===== src/rtl/bldc_pwm_commutator.sv =====
// bldc_pwm_commutator
//   Six-step BLDC commutation and PWM stage. The prescaler's slow square wave
//   is synchronised and edge-detected into a one-clk timebase tick. That tick
//   drives the PWM carrier counter and the dead-time counter. Filtered hall
//   codes select the active high/low phase pair.
//
// Ports
//   clk      in   system clock
//   rst_n    in   asynchronous active-low reset
//   en       in   drive enable; low forces IDLE and clears fault
//   pwm_tick in   divider output, sampled through a 2-FF synchroniser
//   duty     in   high-side on-count per PWM period
//   dir      in   0 = forward table, 1 = reverse (hi/lo swapped)
//   hall     in   raw {H1,H2,H3}
//   gate_hi  out  high-side gates {A,B,C}
//   gate_lo  out  low-side gates {A,B,C}
//   fault    out  latched illegal-hall indicator
//   sector   out  currently accepted hall code
module bldc_pwm_commutator #(
    parameter int unsigned CNT_W     = 8,
    parameter int unsigned DEADTIME  = 2,
    parameter int unsigned HALL_FILT = 3
) (
    input  logic             clk,
    input  logic             rst_n,
    input  logic             en,
    input  logic             pwm_tick,
    input  logic [CNT_W-1:0] duty,
    input  logic             dir,
    input  logic [2:0]       hall,
    output logic [2:0]       gate_hi,
    output logic [2:0]       gate_lo,
    output logic             fault,
    output logic [2:0]       sector
);

    localparam logic [1:0] ST_IDLE  = 2'd0;
    localparam logic [1:0] ST_DEAD  = 2'd1;
    localparam logic [1:0] ST_RUN   = 2'd2;
    localparam logic [1:0] ST_FAULT = 2'd3;

    // Last count value before wrap: 2^CNT_W-2, giving a 2^CNT_W-1 tick period.
    localparam logic [CNT_W-1:0] CNT_TOP = {{(CNT_W-1){1'b1}}, 1'b0};

    logic             tick_s1, tick_s2, tick_prev, tick_en;
    logic [2:0]       hall_s1, hall_s2, hall_cand;
    logic [3:0]       stab_cnt, stab_nxt;
    logic             hall_acc, hall_chg;
    logic [CNT_W-1:0] cnt, duty_q;
    logic [7:0]       dead_cnt;
    logic [1:0]       state, state_nxt;
    logic             dead_load, run_entry;
    logic [2:0]       run_code;
    logic             run_dir, dir_q;
    logic [2:0]       hi_mask, lo_mask;
    logic             pwm_on;

    function automatic logic legal(input logic [2:0] c);
        return (c != 3'b000) && (c != 3'b111);
    endfunction

    // Timebase: 2-FF synchroniser plus registered rising-edge pulse.
    always_ff @(posedge clk or negedge rst_n) begin
        if (!rst_n) begin
            tick_s1   <= 1'b0;
            tick_s2   <= 1'b0;
            tick_prev <= 1'b0;
            tick_en   <= 1'b0;
        end else begin
            tick_s1   <= pwm_tick;
            tick_s2   <= tick_s1;
            tick_prev <= tick_s2;
            tick_en   <= tick_s2 & ~tick_prev;
        end
    end

    // Hall filter: stab_nxt is the run length of the current synchronised code,
    // saturating at HALL_FILT; the code is accepted when the run reaches it.
    always_comb begin
        if (hall_s2 != hall_cand)
            stab_nxt = 4'd1;
        else if (stab_cnt >= 4'(HALL_FILT))
            stab_nxt = stab_cnt;
        else
            stab_nxt = stab_cnt + 4'd1;
        hall_acc = (stab_nxt == 4'(HALL_FILT));
        hall_chg = hall_acc && (hall_s2 != sector);
    end

    always_ff @(posedge clk or negedge rst_n) begin
        if (!rst_n) begin
            hall_s1   <= '0;
            hall_s2   <= '0;
            hall_cand <= '0;
            stab_cnt  <= '0;
            sector    <= '0;
        end else begin
            hall_s1   <= hall;
            hall_s2   <= hall_s1;
            hall_cand <= hall_s2;
            stab_cnt  <= stab_nxt;
            if (hall_acc)
                sector <= hall_s2;
        end
    end

    // FSM next state; priority en=0 > illegal > commutation > dead expiry.
    always_comb begin
        state_nxt = state;
        dead_load = 1'b0;
        run_entry = 1'b0;
        case (state)
            ST_IDLE: begin
                if (en && legal(sector)) begin
                    state_nxt = ST_DEAD;
                    dead_load = 1'b1;
                end
            end
            ST_DEAD: begin
                if (!en)
                    state_nxt = ST_IDLE;
                else if (!legal(sector))
                    state_nxt = ST_FAULT;
                else if (hall_chg || (dir != dir_q))
                    dead_load = 1'b1;
                else if (tick_en && (dead_cnt <= 8'd1)) begin
                    state_nxt = ST_RUN;
                    run_entry = 1'b1;
                end
            end
            ST_RUN: begin
                if (!en)
                    state_nxt = ST_IDLE;
                else if (!legal(sector))
                    state_nxt = ST_FAULT;
                else if ((sector != run_code) || (dir != run_dir)) begin
                    state_nxt = ST_DEAD;
                    dead_load = 1'b1;
                end
            end
            default: begin
                if (!en)
                    state_nxt = ST_IDLE;
            end
        endcase
    end

    always_ff @(posedge clk or negedge rst_n) begin
        if (!rst_n) begin
            state    <= ST_IDLE;
            dead_cnt <= '0;
            cnt      <= '0;
            duty_q   <= '0;
            run_code <= '0;
            run_dir  <= 1'b0;
            dir_q    <= 1'b0;
        end else begin
            state <= state_nxt;
            dir_q <= dir;
            if (dead_load)
                dead_cnt <= 8'(DEADTIME);
            else if ((state == ST_DEAD) && tick_en && (dead_cnt != 8'd0))
                dead_cnt <= dead_cnt - 8'd1;
            if (run_entry) begin
                cnt      <= '0;
                duty_q   <= duty;
                run_code <= sector;
                run_dir  <= dir;
            end else if (tick_en) begin
                if (cnt >= CNT_TOP) begin
                    cnt    <= '0;
                    duty_q <= duty;
                end else begin
                    cnt <= cnt + 1'b1;
                end
            end
        end
    end

    // Phase pair decoded from the code/direction latched at RUN entry, so a
    // change can never reach the gates without passing through DEAD first.
    always_comb begin
        hi_mask = 3'b000;
        lo_mask = 3'b000;
        case (run_code)
            3'b101: begin hi_mask = 3'b100; lo_mask = 3'b010; end
            3'b100: begin hi_mask = 3'b100; lo_mask = 3'b001; end
            3'b110: begin hi_mask = 3'b010; lo_mask = 3'b001; end
            3'b010: begin hi_mask = 3'b010; lo_mask = 3'b100; end
            3'b011: begin hi_mask = 3'b001; lo_mask = 3'b100; end
            3'b001: begin hi_mask = 3'b001; lo_mask = 3'b010; end
            default: begin hi_mask = 3'b000; lo_mask = 3'b000; end
        endcase
        if (run_dir) begin
            {hi_mask, lo_mask} = {lo_mask, hi_mask};
        end
    end

    assign pwm_on = (cnt < duty_q);
    assign fault  = (state == ST_FAULT);

    always_ff @(posedge clk or negedge rst_n) begin
        if (!rst_n) begin
            gate_hi <= '0;
            gate_lo <= '0;
        end else if (state == ST_RUN) begin
            gate_hi <= hi_mask & {3{pwm_on}};
            gate_lo <= lo_mask;
        end else begin
            gate_hi <= '0;
            gate_lo <= '0;
        end
    end

endmodule


===== config.mk =====
export PLATFORM = ihp-sg13g2
export DESIGN_NAME = bldc_pwm_commutator
export DESIGN_NICKNAME = d
export VERILOG_FILES = /design/src/rtl/bldc_pwm_commutator.sv
export SDC_FILE = /design/constraint.sdc
export NUM_CORES = 1
export LEC_CHECK = 0
export BUFFER_PORTS_ARGS = -buffer_cell sg13g2_buf_2
export CORE_ASPECT_RATIO = 0.9
export CORE_UTILIZATION = 60
export DETAILED_ROUTE_END_ITERATION = 8
export MAX_ROUTING_LAYER = Metal4
export PLACE_DENSITY = 0.89
export SETUP_SLACK_MARGIN = 0.4
export SLEW_MARGIN = 15
export SYNTH_ARGS = -nofsm -noshare
export SYNTH_HDL_FRONTEND = slang
export SYNTH_SLANG_ARGS = --single-unit
export TNS_END_PERCENT = 30

===== constraint.sdc =====
create_clock -name clk -period 4 [get_ports clk]
set_clock_uncertainty 0.15 [all_clocks]
set_input_delay 0.2 -clock clk [delete_from_list [all_inputs] [get_ports clk]]
set_output_delay 0.2 -clock clk [all_outputs]
set_load 0.02 [all_outputs]

==> results of run 1 <==
final timing paths:
check / startpoint / endpoint / slack, ns
max: hall_s2[2]$_DFF_PN0_ / dead_cnt[1]$_DFFE_PN0P_ / 2.25
max in group asynchronous: rst_n / cnt[6]$_DFFE_PN0P_ / 2.70
min in group asynchronous: rst_n / dead_cnt[5]$_DFFE_PN0P_ / 0.30
min: hall_s1[1]$_DFF_PN0_ / hall_s2[1]$_DFF_PN0_ / 0.04
min reg2reg: hall_s1[1]$_DFF_PN0_ / hall_s2[1]$_DFF_PN0_ / 0.04
max reg2reg: hall_s2[2]$_DFF_PN0_ / dead_cnt[1]$_DFFE_PN0P_ / 2.25
layout by cell type (no fill, tap or decap), types with 13 or more instances in the layout:
cell           count
buf_1             16
o21ai_1           13
buf_8             16
dfrbpq_1          57
inv_1             22
nand3_1           30
dlygate4sd3_1     15
nand2b_1          15
xnor2_1           14
nor2_1            32
buf_2             25
cell type report:
class	instances	area [um^2]	area share
Sequential cell	57	2790	0.484
Multi-Input combinational cell	184	1880	0.326
Timing Repair Buffer	56	588	0.102
Clock buffer	17	392	0.0679
Inverter	15	81.6	0.0141
Clock inverter	7	38.1	0.00660
flip-flops by register name (all words and copies together), names as in the netlist, 3 cells and up:
signal	cells
sector	3
gate_hi	3
duty_q	8
gate_lo	3
hall_s2	3
run_code	3
dead_cnt	8
hall_s1	3
cnt	8
hall_cand	3
stab_cnt	4
routing by layer:
metal,wire [um],track usage,share of wire,up-vias
Metal5,0,-,0,-
Metal4,202,0,0.028,0
Metal2,3950,0.195,0.54,912
Metal1,-,-,-,1090
Metal3,3150,0.105,0.43,52
stage by stage:
step / instance area (um^2) / instances / hold WS [ns] / setup WS (ns)
6_report: 5780 / 336 / 0.0430 / 2.25
5_1_grt: 5780 / 336 / 0.0457 / 2.04
4_1_cts: 5780 / 336 / 0.0433 / 2.24
3_5_place_dp: 5100 / 297 / 0.0342 / 2.27
3_3_place_gp: 5100 / 297 / 0.0339 / 2.33
2_1_floorplan: 4830 / 265 / 0.0336 / 2.65
power by group through the flow:
| stage | clock, mW | combinational [mW] | sequential (mW) |
|---|---|---|---|
| after global routing | 0.498 | 0.255 | 0.953 |
| after CTS | 0.476 | 0.227 | 0.941 |
| after floorplan | 0 | 0.162 | 0.932 |
| after detailed placement | 0 | 0.216 | 0.947 |
| after global placement | 0 | 0.209 | 0.943 |
| final | 0.469 | 0.228 | 0.942 |
logic make-up after synthesis:
kind of cell	synth area share
xor gates and xnor gates	0.0601
muxes	0.0300
AOI/OAI and AO/OA	0.0645
buffers and inverters	0.0327
and+or+nand+nor	0.235
DFF	0.578
timing repair:
action,CTS,global route
resized for setup,0,0
endpoints found under the setup margin,0,0
hold endpoints to repair,19,0
hold buffers,15,0
==> impl_metrics.csv, run 1 <==
group,metric,value,unit
outcome,status,"finished with violations",
outcome,violations,"max-fanout violations",
yosys,synth.most_common_cell,"dfrbpq_1",
power,p_leak,175,nW
power,powerDensity,284,nW/um^2
cts,cts_buffers,17,
timing,hold_violations,0,
routing,drtAntennaViolNets,0,
finish,layout.nets,347,
grt,grt_pass1_vias,2110,
timing,rsz0062_at_grt,"false",
setup_path,worstPathArrival,1.81,ns
grt,grt_pass1_wl,12500,um
routing,routedWlPerCell,21.7,um
timing,drv_fanout,1,
die,taps,0,
setup_path,critPathBufInv,0,
yosys,synthFlopType,"dfrbpq_1",
cts,clk_pin_slew,0.03,ns
timing,period_share,0.439,
finish,postLayoutCoreUtil,0.738,
setup_path,startpoint_type,"flip-flop",
worst_hold_path,hold_depth,0,
setup_path,crit_fanout,8,
finish,fill_cells,314,
setup_path,endpoint_kind,"flip-flop",
power,seqPwrFrac,0.574,
grt,grt_overflow,0,
yosys,post-synth-top-area-cell,"dfrbpq_1",
yosys,syn_nets,281,
grt,grtUsageTotal,0.100,
timing,worst-slew-pin-transition,0.491,ns
die,coreArea,7820,um^2
yosys,ys_ff_latch,57,
grt,antenna_found_initial,0,
yosys,ys_top_cells_by_count,"dfrbpq_1 (57), nor2_1 (32), nand3_1 (30)",
setup_path,critical_path.top_delay_family,"simple AND/OR/NAND/NOR gates",
setup_path,critPathMaxStageDelay,0.44,ns
cts,clk_latency,0.32,ns
finish,syn2layout_area_growth,19.5,%
cts,clockBufferDepth,2,
routing,drt_iter0_markers,117,
cts,postCtsSetupBuffers,0,
power,power,1.64,mW
timing,finalMaxSlewViolations,0,
routing,drc,0,
yosys,syn_avg_cell_area,18.2,um^2
place,dp_hpwl,5170,um
setup_path,crit_path_top_delay_cell,"a221oi_1",
setup_path,path_depth,6,
cts,htreeDepth,4,
power,vdd_drop_max,0.00203,V
timing,slew_headroom,0.804,
routing,drt_wl_total,7310,um
routing,dr.pass1.iters,4,
power,p_switching,350,uW
die,rows,22,
yosys,synthCells,265,
setup_path,path_cells,"xor2_1 -> nor3_2 -> nand4_1 -> and2_1 -> a221oi_1 -> or3_1",
power,internal_power,1.29,mW
yosys,yosys-top-cells-area,"dfrbpq_1 (58%), nand3_1 (5.6%), nor2_1 (4.8%)",
place,gp_congestion,0.578,
setup_path,crit_required,4.05,ns
timing,min_period,1.75,ns
die,die_h,120,um
finish,antenna_cells,0,
cts,clockRootBuffer,"buf_4",
yosys,yosysTopAreaCellShare,0.578,
yosys,ys_types,29,
cts,cts_tree,"done",
power,power_frac_clock,0.286,
run,cap_violations,0,
grt,grt_max_degree,17,
timing,fmax,0.570,GHz
die,initial_core_util,0.618,
worst_hold_path,hp-class,"reg -> reg",
yosys,netlist_area,4830,um^2
die,io_pins,26,
finish,final_layout_size_suffix_gt1_frac,0.131,
die,die_w,130,um
cts,cts.sinks,57,
power,switching_share,0.213,
setup_path,r2r_cells,6,
timing,final-setup-viol-count,0,
routing,vias,2054,
timing,fin_tns_setup,0,ns
yosys,ys_seq_area_frac,0.578,
routing,drt-vias-per-instance,6.11,
yosys,ys_warn_count,1,
setup_path,path_class,"reg -> reg",
place,port_buffers,25,
power,p_comb_frac,0.139,
die,dieArea,15600,um^2
Note: power is estimated with default switching activity, not from simulation.
==> run 2, diff against run 1 <==
--- a/config.mk
+++ b/config.mk
@@ -5,12 +5,13 @@
 export SDC_FILE = /design/constraint.sdc
 export NUM_CORES = 1
 export LEC_CHECK = 0
+export ABC_AREA = 1
 export BUFFER_PORTS_ARGS = -buffer_cell sg13g2_buf_2
 export CORE_ASPECT_RATIO = 0.9
-export CORE_UTILIZATION = 60
+export CORE_UTILIZATION = 58
 export DETAILED_ROUTE_END_ITERATION = 8
 export MAX_ROUTING_LAYER = Metal4
-export PLACE_DENSITY = 0.89
+export PLACE_DENSITY = 0.86
 export SETUP_SLACK_MARGIN = 0.4
 export SLEW_MARGIN = 15
 export SYNTH_ARGS = -nofsm -noshare
==> constraint.sdc (replaced) <==
create_clock -name clk -period 1.8 [get_ports clk]
set_clock_uncertainty 0.15 [all_clocks]
set_input_delay 0.09 -clock clk [delete_from_list [all_inputs] [get_ports clk]]
set_output_delay 0.09 -clock clk [all_outputs]
set_load 0.02 [all_outputs]
==> impl_metrics.csv, run 2 <==
group,metric,value,unit
timing,rsz0062_at_grt,"true",
timing,finalMaxSlewViolations,0,
routing,drt_wl_total,8170,um
die,die_h,122,um
yosys,synthFlopType,"dfrbpq_1",
finish,layout.nets,396,
cts,cts_buffers,17,
setup_path,worstPathArrival,1.44,ns
finish,antenna_cells,0,
timing,worst-slew-pin-transition,0.216,ns
yosys,synthCells,293,
finish,top_regs,"cnt: 8 flops, dead_cnt: 8 flops, duty_q: 8 flops",
routing,drt-vias-per-instance,5.97,
routing,drtAntennaViolNets,0,
yosys,yosysTopAreaCellShare,0.577,
cts,cts_tree,"done",
die,initial_core_util,0.606,
timing,fin_tns_setup,0,ns
routing,drc,0,
yosys,yosys.area_share.simple,0.225,
grt,grt_max_degree,17,
routing,routedWlPerCell,21.2,um
die,io_pins,26,
finish,layout_common_cells,"dfrbpq_1 (51), nand2_1 (49), inv_1 (37)",
yosys,syn_avg_cell_area,16.5,um^2
cts,clk_pin_slew,0.03,ns
routing,wl_metal4,361,um
finish,fill_cells,327,
routing,wl_metal3,3150,um
cts,cts.sinks,57,
die,taps,0,
run,cap_violations,0,
die,coreArea,7980,um^2
timing,min_period,1.39,ns
routing,routed.top_layer,"Metal4",
place,dp_hpwl,5840,um
routing,dr.pass1.iters,4,
yosys,synth.area.mux_share,0,
yosys,synth_compound_area_frac,0.0948,
yosys,synth.most_common_cell,"dfrbpq_1",
finish,syn2layout_area_growth,24.7,%
worst_hold_path,hp-class,"reg -> reg",
yosys,ys_warn_count,1,
routing,wl_metal2,4660,um
finish,final_layout_size_suffix_gt1_frac,0.210,
yosys,ys_ff_latch,57,
yosys,yosys-top-cells-area,"dfrbpq_1 (58%), nand2_1 (8.1%), xnor2_1 (4.8%)",
cts,clockBufferDepth,2,
cts,htreeDepth,4,
place,port_buffers,25,
die,die_w,131,um
setup_path,path_class,"reg -> reg",
setup_path,startpoint_type,"flip-flop",
yosys,ys_top_cells_by_count,"dfrbpq_1 (57), nand2_1 (54), inv_1 (34)",
routing,vias,2299,
cts,clockRootBuffer,"buf_4",
yosys,ys_seq_area_frac,0.577,
timing,slew_headroom,0.914,
place,gp_congestion,0.584,
die,rows,22,
timing,final-setup-viol-count,0,
power,powerDensity,679,nW/um^2
die,dieArea,16000,um^2
timing,hold_violations,0,
routing,drt_iter0_markers,114,
setup_path,endpoint_kind,"flip-flop",
setup_path,crit_fanout,8,
grt,grt_pass1_wl,13300,um
grt,grtUsageTotal,0.106,
outcome,violations,"max-fanout violations",
timing,fmax,0.720,GHz
grt,grt_pass1_vias,2240,
setup_path,crit_required,1.85,ns
yosys,ys_types,25,
yosys,post-synth-top-area-cell,"dfrbpq_1",
setup_path,r2r_slack,0.41,ns
outcome,status,"finished with violations",
grt,antenna_found_initial,0,
grt,grt_overflow,0,
power,p_leak,168,nW
place,post-place-ws,0.314,ns
finish,final_common_cell,"dfrbpq_1",
yosys,synth_comb_area_leader,"simple AND/OR/NAND/NOR gates",
yosys,syn_nets,309,
timing,drv_fanout,1,
cts,clk_latency,0.33,ns
yosys,synth-xor-area-share,0.0510,
timing,fin_ws,0.411,ns
power,vdd_drop_max,0.00526,V
yosys,netlist_area,4840,um^2
timing,period_share,0.772,
## run 2: changes by cell type after synthesis, moves of 8 or more
cell / previous run / this run
inv_1: 15 / 34
mux2_1: 8 / 0
a21oi_1: 8 / 23
nor2_1: 32 / 21
nand2_1: 8 / 54
nand2b_1: 15 / 4
## run 2: critical path, stage by stage, from the launching register on
cell,delay [ns]
dfrbpq_2,0.23
buf_2,0.10
xnor2_1,0.09
nand3_1,0.10
nand2_2,0.06
nand4_1,0.15
buf_1,0.11
buf_1,0.14
nor2_1,0.09
a21oi_1,0.04
## run 2: where the power goes
part / total (mW) / switching (mW) / internal [mW]
registers: 2.26 / 0.170 / 2.09
logic: 0.803 / 0.459 / 0.343
clock network: 1.03 / 0.353 / 0.679
## run 2: path summary, 6_finish.rpt
kind | endpoint | cells after the start | startpoint
max | run_dir$_DFFE_PN0P_ | 9 | sector[0]$_DFFE_PN0P_
min | hall_s2[0]$_DFF_PN0_ | 0 | hall_s1[0]$_DFF_PN0_
max reg2reg | run_dir$_DFFE_PN0P_ | 9 | sector[0]$_DFFE_PN0P_
min reg2reg | hall_s2[0]$_DFF_PN0_ | 0 | hall_s1[0]$_DFF_PN0_
max in group asynchronous | duty_q[1]$_DFFE_PN0P_ | 4 | rst_n
min in group asynchronous | stab_cnt[2]$_DFF_PN0_ | 2 | rst_n
## run 2: cell type report
type / count / area (um^2) / share of cell area
clock inverters: 7 / 38.1 / 0.00631
clock buffers: 17 / 392 / 0.0649
repair buffers: 73 / 749 / 0.124
multi-input cells: 197 / 1860 / 0.308
flip-flops and latches: 57 / 2800 / 0.464
inverters: 34 / 196 / 0.0325
## run 2: metal layers
layer / global-route usage / up-vias
Metal1: - / 1193
Metal2: 0.216 / 1025
Metal3: 0.102 / 81
Metal4: 0 / 0
Metal5: - / -
## run 2: cells by family (layout without fill, tap and decap cells)
logic type,Yosys count,count (layout)
XOR/XNOR,17,17
flip-flops,57,57
buffers and inverters,39,131
AND/OR/NAND/NOR,131,131
AO/OA/AOI/OAI,49,49
## run 2: timing repair
| item | CTS | global route |
|---|---|---|
| hold buffers | 15 | 0 |
| pin swaps | 2 | 5 |
| setup endpoints to repair | 20 | 29 |
| hold endpoints to repair | 22 | 0 |
| setup buffers | 3 | 12 |
| gates resized for setup | 5 | 30 |
## run 2: through the flow
step           total power [mW]  hold slack [ns]  utilization  cell area, um^2  std cells
2_1_floorplan              2.72          -0.0278            -             4840        293
3_3_place_gp               2.89           0.0312        0.642             5130        331
3_5_place_dp               2.93           0.0315        0.642             5130        331
4_1_cts                    4.00           0.0457        0.731             5840        373
5_1_grt                    4.31           0.0500        0.756             6040        385
6_report                   4.10           0.0443        0.756             6040        385
